## config.mk

```make
export PLATFORM = asap7
export DESIGN_NAME = phase_freq_detector_tdc
export DESIGN_NICKNAME = d
export VERILOG_FILES = /design/src/rtl/phase_freq_detector_tdc.sv
export SDC_FILE = /design/constraint.sdc
export NUM_CORES = 1
export LEC_CHECK = 0
export BUFFER_PORTS_ARGS = -buffer_cell BUFx2_ASAP7_75t_R
export CAP_MARGIN = 20
export CORE_ASPECT_RATIO = 0.7
export CORE_MARGIN = 1
export CORE_UTILIZATION = 45
export CORNER = BC
export CTS_CLUSTER_SIZE = 30
export DETAILED_ROUTE_END_ITERATION = 7
export PLACE_DENSITY = 0.77
export SYNTH_ARGS = -nofsm -noshare
export SYNTH_HDL_FRONTEND = slang
export SYNTH_SLANG_ARGS = --single-unit
```

## constraint.sdc

```tcl
# times in ps, capacitances in fF
create_clock -name clk -period 270 [get_ports clk]
set_input_delay 13.5 -clock clk [delete_from_list [all_inputs] [get_ports clk]]
set_output_delay 13.5 -clock clk [all_outputs]
set_load 10 [all_outputs]
```

## src/rtl/phase_freq_detector_tdc.sv

```systemverilog
// Phase/frequency detector with a counter-based TDC: signed phase error in clk cycles plus lock detect.
// Optional macro PFD_TIMEOUT_EN: close an open measurement when the counter saturates.
module phase_freq_detector_tdc #(
    parameter int CNT_W       = 8,
    parameter int LOCK_THRESH = 2,
    parameter int LOCK_COUNT  = 8
) (
    input  logic                    clk,
    input  logic                    reset,
    input  logic                    enable,
    input  logic                    ref_in,
    input  logic                    fb_in,
    output logic                    up,
    output logic                    dn,
    output logic signed [CNT_W-1:0] err,
    output logic                    err_valid,
    output logic                    lock
);
    localparam int CW = CNT_W - 1;
    localparam int LW = $clog2(LOCK_COUNT + 1);
    localparam logic [CW-1:0]           MAX    = '1;
    localparam logic signed [CNT_W-1:0] EMAX   = CNT_W'(2**CW - 1);
    localparam logic [CNT_W-1:0]        THRESH = CNT_W'(LOCK_THRESH);
    localparam logic [LW-1:0]           LCNT   = LW'(LOCK_COUNT);

    typedef enum logic [1:0] {IDLE, REF_LEAD, FB_LEAD} state_t;

    state_t                  r_state, w_state_nx;
    logic [CW-1:0]           r_cnt, w_cnt_nx, w_cnt_inc;
    logic signed [CNT_W-1:0] r_err, w_err_nx, w_pos;
    logic                    r_err_valid, w_err_valid_nx;
    logic [LW-1:0]           r_lock_cnt;
    logic [2:0]              r_ref_sync, r_fb_sync, r_settle;
    logic                    w_ref_rise, w_fb_rise;
    logic [CNT_W-1:0]        w_abs_err;

    // [1:0] synchronizer, [2] delay flop; r_settle blocks rises until the delay flop holds a real sample
    always_ff @(posedge clk or posedge reset) begin
        if (reset) begin
            r_ref_sync <= '0;
            r_fb_sync  <= '0;
            r_settle   <= '0;
        end else begin
            r_ref_sync <= {r_ref_sync[1:0], ref_in};
            r_fb_sync  <= {r_fb_sync[1:0], fb_in};
            r_settle   <= {r_settle[1:0], 1'b1};
        end
    end

    assign w_ref_rise = r_settle[2] & r_ref_sync[1] & ~r_ref_sync[2];
    assign w_fb_rise  = r_settle[2] & r_fb_sync[1] & ~r_fb_sync[2];
    assign w_pos      = {1'b0, r_cnt};

    always_ff @(posedge clk or posedge reset) begin
        if (reset) begin
            r_state     <= IDLE;
            r_cnt       <= '0;
            r_err       <= '0;
            r_err_valid <= 1'b0;
        end else begin
            r_state     <= w_state_nx;
            r_cnt       <= w_cnt_nx;
            r_err       <= w_err_nx;
            r_err_valid <= w_err_valid_nx;
        end
    end

    always_comb begin
        w_state_nx     = r_state;
        w_cnt_nx       = r_cnt;
        w_err_nx       = r_err;
        w_err_valid_nx = 1'b0;
        w_cnt_inc      = (r_cnt == MAX) ? MAX : r_cnt + 1'b1;
        case (r_state)
            IDLE: begin
                if (w_ref_rise && w_fb_rise) begin
                    w_err_nx       = '0;
                    w_err_valid_nx = 1'b1;
                end else if (w_ref_rise) begin
                    w_state_nx = REF_LEAD;
                    w_cnt_nx   = CW'(1);
                end else if (w_fb_rise) begin
                    w_state_nx = FB_LEAD;
                    w_cnt_nx   = CW'(1);
                end
            end
            REF_LEAD: begin
                if (w_fb_rise) begin
                    w_err_nx       = w_pos;
                    w_err_valid_nx = 1'b1;
                    if (w_ref_rise) begin
                        w_cnt_nx = CW'(1);
                    end else begin
                        w_state_nx = IDLE;
                        w_cnt_nx   = '0;
                    end
                end else if (w_ref_rise) begin
                    w_err_nx       = EMAX;
                    w_err_valid_nx = 1'b1;
                    w_cnt_nx       = CW'(1);
`ifdef PFD_TIMEOUT_EN
                end else if (r_cnt == MAX) begin
                    w_err_nx       = EMAX;
                    w_err_valid_nx = 1'b1;
                    w_state_nx     = IDLE;
                    w_cnt_nx       = '0;
`endif
                end else begin
                    w_cnt_nx = w_cnt_inc;
                end
            end
            FB_LEAD: begin
                if (w_ref_rise) begin
                    w_err_nx       = -w_pos;
                    w_err_valid_nx = 1'b1;
                    if (w_fb_rise) begin
                        w_cnt_nx = CW'(1);
                    end else begin
                        w_state_nx = IDLE;
                        w_cnt_nx   = '0;
                    end
                end else if (w_fb_rise) begin
                    w_err_nx       = -EMAX;
                    w_err_valid_nx = 1'b1;
                    w_cnt_nx       = CW'(1);
`ifdef PFD_TIMEOUT_EN
                end else if (r_cnt == MAX) begin
                    w_err_nx       = -EMAX;
                    w_err_valid_nx = 1'b1;
                    w_state_nx     = IDLE;
                    w_cnt_nx       = '0;
`endif
                end else begin
                    w_cnt_nx = w_cnt_inc;
                end
            end
            default: begin
                w_state_nx = IDLE;
                w_cnt_nx   = '0;
            end
        endcase
        if (!enable) begin
            w_state_nx     = IDLE;
            w_cnt_nx       = '0;
            w_err_nx       = r_err;
            w_err_valid_nx = 1'b0;
        end
    end

    // err never reaches -2^(CNT_W-1), so the negation below cannot overflow
    assign w_abs_err = r_err[CNT_W-1] ? $unsigned(-r_err) : $unsigned(r_err);

    always_ff @(posedge clk or posedge reset) begin
        if (reset) begin
            r_lock_cnt <= '0;
        end else if (!enable) begin
            r_lock_cnt <= '0;
        end else if (r_err_valid) begin
            if (w_abs_err > THRESH)
                r_lock_cnt <= '0;
            else if (r_lock_cnt != LCNT)
                r_lock_cnt <= r_lock_cnt + 1'b1;
        end
    end

    assign up        = (r_state == REF_LEAD);
    assign dn        = (r_state == FB_LEAD);
    assign err       = r_err;
    assign err_valid = r_err_valid;
    assign lock      = (r_lock_cnt == LCNT);
endmodule

```

* After elaboration in Yosys (flattened, before gate mapping)
Index checks and enable logic that the tools add are counted.
** Storage, ports and cells
- Register bits after elaboration :: 31
- Bits of input ports :: 5
- Output and inout port bits :: 12
- Word-level logic and storage cells :: 81
** Cells by class
- Add/subtract/negate cells :: 4
- Order comparisons :: 1
- Equality and inequality tests :: 16
- Muxes and demuxes :: 39
- Bitwise operators :: 6
- Reduce and logical (&&, ||, !) cells :: 7
** Operators by type and width (count)
- $mux 7 :: 9
- $mux 8 :: 6
- $pmux 8 s3 :: 1
- $pmux 7 s3 :: 1
- $mux 2 :: 8
- $mux 4 :: 4
- $ne 3x1->1 const B :: 3
- $ne 3x3->1 const B :: 3
- $gt 8x2->1 const B :: 1
- $mux 1 :: 8
- $ne 4x4->1 const B :: 2
- $neg 7->8 :: 1
- $neg 8->8 :: 1
- $add 7x1->7 const B :: 1
- $eq 7x7->1 const B :: 1
- $ne 3x2->1 const B :: 2
- $pmux 2 s3 :: 1
- $reduce_and 6->1 :: 1
- $reduce_and 5->1 :: 1
- $add 4x1->4 const B :: 1
- $and 1x1->1 :: 4
- $eq 4x4->1 const B :: 1
- $reduce_and 2->1 :: 2
- $pmux 1 s3 :: 1
- 8 further kinds :: 9

* Depth between registers and ports, before layout
Gate-level depths: netlist of run 1.
- Depth in word-level cells :: 7
- Gate-level depth with buffers :: 7
- Mapped depth without buffers :: 6

* Least setup slack after synthesis of run 1
OpenSTA, ideal clock, no wires.
- Path kind :: register to register
- From :: register r_cnt[1]
- To :: register r_cnt[0]
- Library setup time :: 14.8 ps
- Arrival :: 177.0 ps
- Setup slack :: 78.2 ps
- Cell stages (with the launch flop) :: 6
- Clock period less this slack :: 191.8 ps
- Cells stage by stage :: DFFASRHQNx1 -> OR3x1 -> OR4x1 -> NOR2x1 -> OR5x1 -> AND3x2
** On the way
- Word-level cells in the longest chain between the ends :: 6
- Elaborated cells between the ends (all ways) :: 8
** Ends and longest elaborated chain
- start, declared :: line 29 : logic [CW-1:0] r_cnt, w_cnt_nx, w_cnt_inc;
- start signal, assigned :: line 62 : r_cnt <= w_cnt_nx;
- $eq 7x7->1 * :: line 73 : w_cnt_inc = (r_cnt == MAX) ? MAX : r_cnt + 1'b1;
- $mux 7 * :: line 73
- $mux 7, on equally long branches :: line 122, 97
- $mux 7, on equally long branches :: line 113, 88
- $pmux 7 s3 * :: line 74 : case (r_state)
- $mux 7 * :: line 142 : if (!enable) begin
Every way passes the cells marked *; elsewhere a longest branch is shown, timed or not.
A chain may end at the register's enable or synchronous reset.

* Worst setup path after layout of run 1
- From :: register r_state[0]
- To :: register r_err[1], in the netlist err[1]
** On the way
- Word-level cells in the longest chain between the ends :: 3
- Elaborated cells between the ends (all ways) :: 9
** Ends and longest elaborated chain
- start, declared :: line 28 : state_t r_state, w_state_nx;
- start signal, assigned :: line 61 : r_state <= w_state_nx;
- $eq 2x2->1 (tied with other cells) :: line 74
- $ne 3x1->1 (no source line) (tied with other cells)
- $reduce_and 5->1 (no source line)
- end signal, assigned :: line 63 : r_err <= w_err_nx;
- end, declared :: line 30 : logic signed [CNT_W-1:0] r_err, w_err_nx, w_pos;
Several ways; a longest one is shown, not always the timed one.

==> results of run 1 <==
## worst paths after layout
kind	endpoint	slack [ps]	cells after the start
worst max-delay path	err[1]	55	5
worst min-delay path	r_ref_sync[0]	9	4
worst max register to register	err[1]	55	5
worst min register to register	r_settle[1]	30	1
max in group asynchronous	r_fb_sync[0]	217	2
min in group asynchronous	err[1]	23	2
## layout make-up
| cell class | instances | area (um^2) |
|---|---|---|
| clock buffers | 7 | 0.773 |
| fillers | 311 | 25.7 |
| inverters | 35 | 1.66 |
| multi-input cells | 112 | 12.1 |
| flip-flops and latches | 31 | 11.8 |
| well taps | 46 | 1.34 |
| tie cells | 32 | 1.40 |
| repair buffers | 23 | 1.68 |
## worst max-delay path, cell delays in order, from the launching register on
cell	delay (ps)
DFFASRHQNx1	72
INVx2	15
OR5x1	47
OA33x2	29
OA211x2	27
AOI21x1	10
## synth_stat cells
cell,number
BUFx6f,3
OA33x2,1
BUFx2,5
OAI21x1,5
INVx1,30
AO21x1,14
AND2x2,5
AO22x1,3
AOI21x1,6
INVx2,4
OR4x1,3
INVx6,1
XOR2x2,2
OA211x2,10
OA221x2,1
OAI22x1,1
NAND3x2,1
NOR2x1,6
AND3x2,1
OR2x2,2
TIEHIx1,1
AND4x1,7
DFFASRHQNx1,31
AND3x1,9
NAND2x1,4
OR3x1,7
NAND2x2,1
AO32x1,6
AND5x1,1
XNOR2x2,4
OA21x2,10
OR5x1,2
## power by group
group	total, W	switching [W]	leakage [nW]	internal [W]
Sequential	0.000176	0.0000241	3.45	0.000152
Combinational	0.000159	0.000102	10.7	0.0000561
Clock	0.000122	0.0000557	0.598	0.0000663
## per-layer routing
metal | global-route usage, % | vias up | routed length [um] | part of all wire (%)
M5 | 1.55 | 0 | 7 | 1.6
M6 | 0 | 0 | 0 | 0
M4 | 2.71 | 11 | 44 | 10
M1 | - | 723 | - | -
M2 | 14.6 | 1007 | 182 | 42
M3 | 11.1 | 96 | 200 | 46
M7 | 0 | - | 0 | 0
## state kept, by name, summed over array words and instances (netlist names)
register,flops
r_settle,3
r_lock_cnt,4
r_ref_sync,3
r_fb_sync,3
err,8
r_state,2
r_cnt,7
err_valid,1
## stage by stage
stage                     hold WS [ps]  instance area (um^2)
after floorplan                   3.53                  27.7
after global placement            14.5                  29.4
after detailed placement          14.7                  29.4
after CTS                         7.77                  30.7
after global routing              6.77                  30.7
final                             9.15                  30.7
## logic make-up after synthesis
logic type	Yosys count	synth area share [%]
AO/OA/AOI/OAI	57	24.0
XOR/XNOR	6	3.65
buffers and inverters	43	9.36
flip-flops	31	44.6
other	1	0.166
AND/OR/NAND/NOR	49	18.2
## what timing repair did
action	in CTS	in global routing
gates resized for setup	0	0
hold buffers	7	0
setup endpoints to repair	0	0
endpoints found under the hold margin	3	0
==> results.yml, run 1 <==
cts:
  clock_path_buffers: 2
  cts.sinks: 31
  clock_latency_ps: 36
  cts-root-buf: "BUFx2"
  htree_levels: 2
  tritoncts: "done"
  cts_setup_buffers: 0
  clkTransAtPathRegs_ps: 21
  cts_buffers: 5
timing:
  hold_viol_final: 0
  rsz0062_at_grt: "no"
  fin_tns_setup_ps: 0
  fin_crit_ps: 215
  skew_ps: 3.00
  max_freq_mhz: 4650
  fin_ws_ps: 54.9
  drv_slew: 0
  setup_viol: 0
  max_slew_margin_pct: 39.0
  period_share_pct: 79.7
  tightestPinTransition_ps: 195
routing:
  first_pass_iters: 3
  drt-total-wl_um: 434
  drc: 0
  drt_iter0_drc: 50
  antenna_left: 0
  routedWlPerCell_um: 1.52
  vias_per_cell: 6.42
  vias: 1837
critical_path:
  r2r-start: "r_state[0]"
  crit_arrival_ps: 237
  cp.required_ps: 292
  critPathCaptureType: "register"
  crit_start: "r_state[0]"
  path_max_fanout: 9
  critPathKind: "reg -> reg"
  start_kind: "register"
floorplan:
  initial_utilization_pct: 46.7
  die_h_um: 8.40
  die_x_um: 11.1
  rows: 23
  ios: 17
  die_area_um2: 93.6
  core_um2: 56.3
grt:
  grt_usage_pct: 6.10
  grt.overflow.total: 0
  first_global_vias: 1651
  grt_pass1_wl_um: 729
  grt_max_degree: 32
finish:
  final_core_util_pct: 54.5
  drive_gt1_share_pct: 30.4
  nets: 245
  final_cell_mix: "TIEHIx1, DFFASRHQNx1, INVx1"
  diodes: 0
  layout_commonest_cell: "TIEHIx1"
  area_delta_synth_final_pct: 16.5
  stdcell_count: 286
power:
  power_w: 0.000457
  vdd_drop_max_uv: 6730
  p_leak_nw: 14.8
  power-per-cell-area_mw_per_mm2: 14900
yosys:
  ys_types: 32
  yosysTopAreaCell: "DFFASRHQNx1"
  synth_cells: 187
  yosysSeqAreaShare_pct: 44.6
  syn_avg_cell_area_um2: 0.141
  synth_seq_cells: 31
  synth_area_leaders: "DFFASRHQNx1, INVx1, AO21x1, OA211x2, OA21x2"
  synth_area_um2: 26.3
  yosysTopAreaCellShare_pct: 44.6
  yosysWarnings: 1
placed_design:
  dp_hpwl_um: 330
  dp_cells: 272
  place_ws_ps: 59.4
  io_buffers: 16
  finalWeightedCongestion: 0.535
hold_path:
  min_from: "ref_in"
  min_path_type: "in -> reg"
flow_run:
  drv_cap: 0
run_status:
  status: "complete, no violations"
No activity file was read; power rests on OpenSTA's default activity.
==> inputs of run 2 (changes only) <==
clock period = 216 ps   (was 270 ps; I/O delays follow)
==> run 2 against run 1 <==
Compared with the run above: die area is the same; largest cell class unchanged; highest routed layer unchanged; sequential share of layout area is 0.73 points lower; global-route usage is 0.23 points higher; first-iteration DRC count down 38%; routed wire length up 3.7%; setup slack worse by 42 ps; cell area is 1.9% higher; clock power hardly changed; maximum frequency increased by 5.9%; register-to-register slack lost 42 ps; critical path depth increased by 1.
==> results.yml, run 2 (same netlist as run 1, synthesis figures left out) <==
floorplan:
  initial_utilization_pct: 46.7
  die_area_um2: 93.6
  core_um2: 56.3
  rows: 23
  die_x_um: 11.1
  die_h_um: 8.40
  ios: 17
timing:
  max_slew_margin_pct: 78.6
  fin_tns_setup_ps: 0
  rsz0062_at_grt: "no"
  tightestPinTransition_ps: 68.6
  period_share_pct: 94.0
  fin_crit_ps: 203
  drv_slew: 0
  max_freq_mhz: 4920
  skew_ps: 3.78
  hold_viol_final: 0
  setup_viol: 0
grt:
  grt_usage_pct: 6.33
  first_global_vias: 1653
  grt.overflow.total: 0
  grt_pass1_wl_um: 774
  grt_max_degree: 32
routing:
  vias_per_cell: 6.38
  drt-total-wl_um: 450
  vias: 1889
  drt_iter0_drc: 31
  drc: 0
  first_pass_iters: 3
  routedWlPerCell_um: 1.52
  antenna_left: 0
cts:
  cts-root-buf: "BUFx2"
  clock_latency_ps: 38
  tritoncts: "done"
  clkTransAtPathRegs_ps: 25
  cts_setup_buffers: 0
  cts.sinks: 31
  cts_buffers: 5
  htree_levels: 2
  hold_buffers: 8
  cts.repair.resized: 0
  clock_path_buffers: 2
critical_path:
  critPathKind: "reg -> reg"
  crit_chain: "INVx2, OR5x1, BUFx3, OA21x2, OA211x2, AOI21x1"
  critPathSlowestCell: "DFFASRHQNx1"
  crit_family: "flip-flops"
  cp.required_ps: 240
  start_kind: "register"
  path_buf_inv: 2
  crit_arrival_ps: 227
  critPathCaptureType: "register"
  path_max_fanout: 8
  slowest_delay_ps: 68
finish:
  nets: 254
  fillCellCount: 314
  seqCellArea_um2: 11.8
  final_cell_mix: "TIEHIx1, DFFASRHQNx1, INVx1"
  drive_gt1_share_pct: 33.2
  layout_commonest_cell: "TIEHIx1"
  diodes: 0
  stdcell_count: 296
  largest_register_ffs: 8
  multiInputGateArea_um2: 12.1
  fin_area_um2: 31.3
  area_delta_synth_final_pct: 18.8
power:
  vdd_drop_max_uv: 8890
  p_leak_nw: 15.6
  power-per-cell-area_mw_per_mm2: 17400
flow_run:
  drv_cap: 0
placed_design:
  dpl_cell_area_um2: 30.1
  dp_hpwl_um: 340
  finalWeightedCongestion: 0.549
  io_buffers: 16
  dp_cells: 280
run_status:
  status: "complete, no violations"
hold_path:
  min_path_type: "in -> reg"
-- run 2: changes by cell type in the layout (fill, tap and decap cells not counted) --
cell / change
INVx3: +2
BUFx12: -1
INVx4: +1
BUFx8: -1
BUFx3: +8
BUFx2: +1
-- run 2: power breakdown --
group / total (W) / switching (W) / internal (W)
logic: 0.000205 / 0.000132 / 0.0000730
registers: 0.000217 / 0.0000270 / 0.000190
clock network: 0.000122 / 0.0000824 / 0.0000393
-- run 2: metrics by stage --
step / util (%) / worst slack [ps] / hold slack, ps / total power, W
final: 55.5 / 12.9 / 4.49 / 0.000544
after global routing: 55.5 / 6.61 / 2.66 / 0.000562
after CTS: 55.5 / 14.1 / 3.63 / 0.000547
after detailed placement: 53.4 / 18.9 / 11.9 / 0.000425
after global placement: 53.4 / 23.4 / 11.9 / 0.000423
after floorplan: - / 24.3 / 0.828 / 0.000390
-- run 2: worst min-delay path: stages --
cell	delay (ps)
BUFx2	10
BUFx2	12
BUFx2	12
BUFx2	12
-- run 2: layout make-up --
class	instances	area share (%)
sequential	31	37.6
tap	46	4.29
timing repair buffer	32	7.83
inverter	35	5.31
multi-input combinational	112	38.6
tie	32	4.48
clock inverter	3	0.746
clock buffer	5	1.17
-- run 2: worst paths after layout --
path	from	slack (ps)	cells past startpoint	to
max	r_state[0]	13	6	err[1]
max reg2reg	r_state[0]	13	6	err[1]
min in group asynchronous	reset	8	4	err[7]
min	ref_in	4	4	r_ref_sync[0]
min reg2reg	r_settle[0]	32	1	r_settle[1]
max in group asynchronous	reset	192	4	r_lock_cnt[3]
-- run 2: per-layer routing --
metal	vias up	GRT usage, %	routed length, um
M3	97	11.7	203
M5	0	0.938	4
M7	-	0	0
M1	742	-	-
M2	1044	15.9	194
M4	6	2.33	48
M6	0	0	0
==> inputs of run 3 (changes only) <==
ABC_CLOCK_PERIOD_IN_PS = 216   (was not set)
CTS_BUF_LIST = BUFx8_ASAP7_75t_R BUFx16f_ASAP7_75t_R   (was not set)
CTS_CLUSTER_SIZE = not set   (was 30)
==> run 3 against run 2 <==
Compared with the run above: sequential power about the same; final cell count decreased by 0.68%; critical endpoint unchanged; sequential cell count unchanged; largest power group unchanged; register-to-register slack about the same.
==> results.yml, run 3 (same netlist as run 1, synthesis figures left out) <==
run_status:
  status: "complete, no violations"
critical_path:
  crit_chain: "INVx2, OR5x1, BUFx3, OA21x2, OA211x2, AOI21x1"
  r2r_cells: 6
  cp.required_ps: 237
  crit_arrival_ps: 223
  critPathKind: "reg -> reg"
  crit_family: "flip-flops"
  critPathCaptureType: "register"
  path_buf_inv: 2
  slowest_delay_ps: 65
  critPathSlowestCell: "DFFASRHQNx1"
  cp_num_cells: 6
  start_kind: "register"
  path_max_fanout: 8
routing:
  first_pass_iters: 3
  vias_per_cell: 6.47
  routedWlPerCell_um: 1.56
  vias: 1901
  antenna_left: 0
  drt_iter0_drc: 48
  drc: 0
  drt-total-wl_um: 458
power:
  intPower_w: 0.000376
  power_frac_clock_pct: 31.9
  p_seq_share_pct: 35.2
  vdd_drop_max_uv: 8820
  switchingPower_w: 0.000246
  power_frac_comb_pct: 32.9
  p_leak_nw: 16.1
  power-per-cell-area_mw_per_mm2: 19700
  switching_share_pct: 39.6
placed_design:
  dp_hpwl_um: 340
  io_buffers: 16
  finalWeightedCongestion: 0.549
cts:
  cts-root-buf: "BUFx8"
  cts.sinks: 31
  tritoncts: "done"
  clock_path_buffers: 2
  hold_buffers: 6
  clock_latency_ps: 36
  clkTransAtPathRegs_ps: 11
  htree_levels: 2
  cts_buffers: 5
  cts.repair.resized: 0
  cts_setup_buffers: 0
finish:
  diodes: 0
  final_core_util_pct: 56.2
  layout_commonest_cell: "TIEHIx1"
  final_cell_mix: "TIEHIx1, DFFASRHQNx1, INVx1"
  largest_register_ffs: 8
  area_delta_synth_final_pct: 20.2
  drive_gt1_share_pct: 32.7
  nets: 252
grt:
  first_global_vias: 1681
  grt_usage_pct: 6.52
  grt_pass1_wl_um: 785
  grt_max_degree: 32
  grt.overflow.total: 0
floorplan:
  core_um2: 56.3
  ios: 17
  rows: 23
  die_x_um: 11.1
  die_area_um2: 93.6
  die_h_um: 8.40
  initial_utilization_pct: 46.7
timing:
  skew_ps: 1.70
  tightestPinTransition_ps: 69.0
  drv_slew: 0
  max_freq_mhz: 4960
  holdWs_ps: 0.462
  rsz0062_at_grt: "no"
  fin_tns_setup_ps: 0
  fin_crit_ps: 202
  max_slew_margin_pct: 78.4
  period_share_pct: 93.4
  setup_viol: 0
  hold_viol_final: 0
hold_path:
  min_path_type: "in -> async"
flow_run:
  drv_cap: 0
==> run 3: cell types whose count changed in the layout (fill, tap and decap cells not counted) <==
cell,change
BUFx2,-7
BUFx8,+5
==> run 3: stage by stage <==
stage               total power (W)  std cells  setup slack [ps]  area, um^2
CTS                        0.000626        294              15.6        31.6
detailed placement         0.000425        280              18.9        30.1
finish                     0.000622        294              14.3        31.6
global placement           0.000423        280              23.4        30.1
floorplan                  0.000390        218              24.3        27.7
global route               0.000642        294              8.41        31.6
==> run 3: routing by layer <==
metal,wire length (um),global-route usage (%),vias up
M1,-,-,738
M2,196,16.0,1066
M3,207,12.1,85
M4,46,2.33,12
M5,7,1.50,0
M6,0,0,0
M7,0,0,-
==> run 3: power groups by stage <==
| stage | Combinational (W) | Clock [W] | Sequential [W] |
|---|---|---|---|
| 4_1_cts | 0.000205 | 0.000201 | 0.000219 |
| 2_1_floorplan | 0.000173 | 0 | 0.000217 |
| 5_1_grt | 0.000212 | 0.000208 | 0.000221 |
| 3_3_place_gp | 0.000201 | 0 | 0.000222 |
| 3_5_place_dp | 0.000202 | 0 | 0.000223 |
| 6_report | 0.000205 | 0.000199 | 0.000219 |
==> run 3: path summary, 6_finish.rpt <==
check	from	endpoint	slack, ps
worst max-delay path	r_state[0]	err[1]	14
worst min-delay path	reset	r_state[1]	0.5
worst max register to register	r_state[0]	err[1]	14
worst min register to register	r_fb_sync[0]	r_fb_sync[1]	31
max in group asynchronous	reset	r_cnt[3]	201
min in group clk	enable	r_state[0]	1
==> run 3: final cells by class <==
| cell class | count | area (um^2) |
|---|---|---|
| flip-flops and latches | 31 | 11.8 |
| tie cells | 32 | 1.40 |
| well taps | 46 | 1.34 |
| multi-input cells | 112 | 12.1 |
| repair buffers | 30 | 2.30 |
| clock buffers | 5 | 0.875 |
| fillers | 309 | 24.7 |
| inverters | 35 | 1.66 |
| clock inverters | 3 | 0.233 |
==> run 3: worst register-to-register path, delay by kind of cell, from the launching register on <==
kind	cells	stage delay (ps)
flops	1	65
compound gates	3	50
simple gates	1	38
buf+inv	2	35
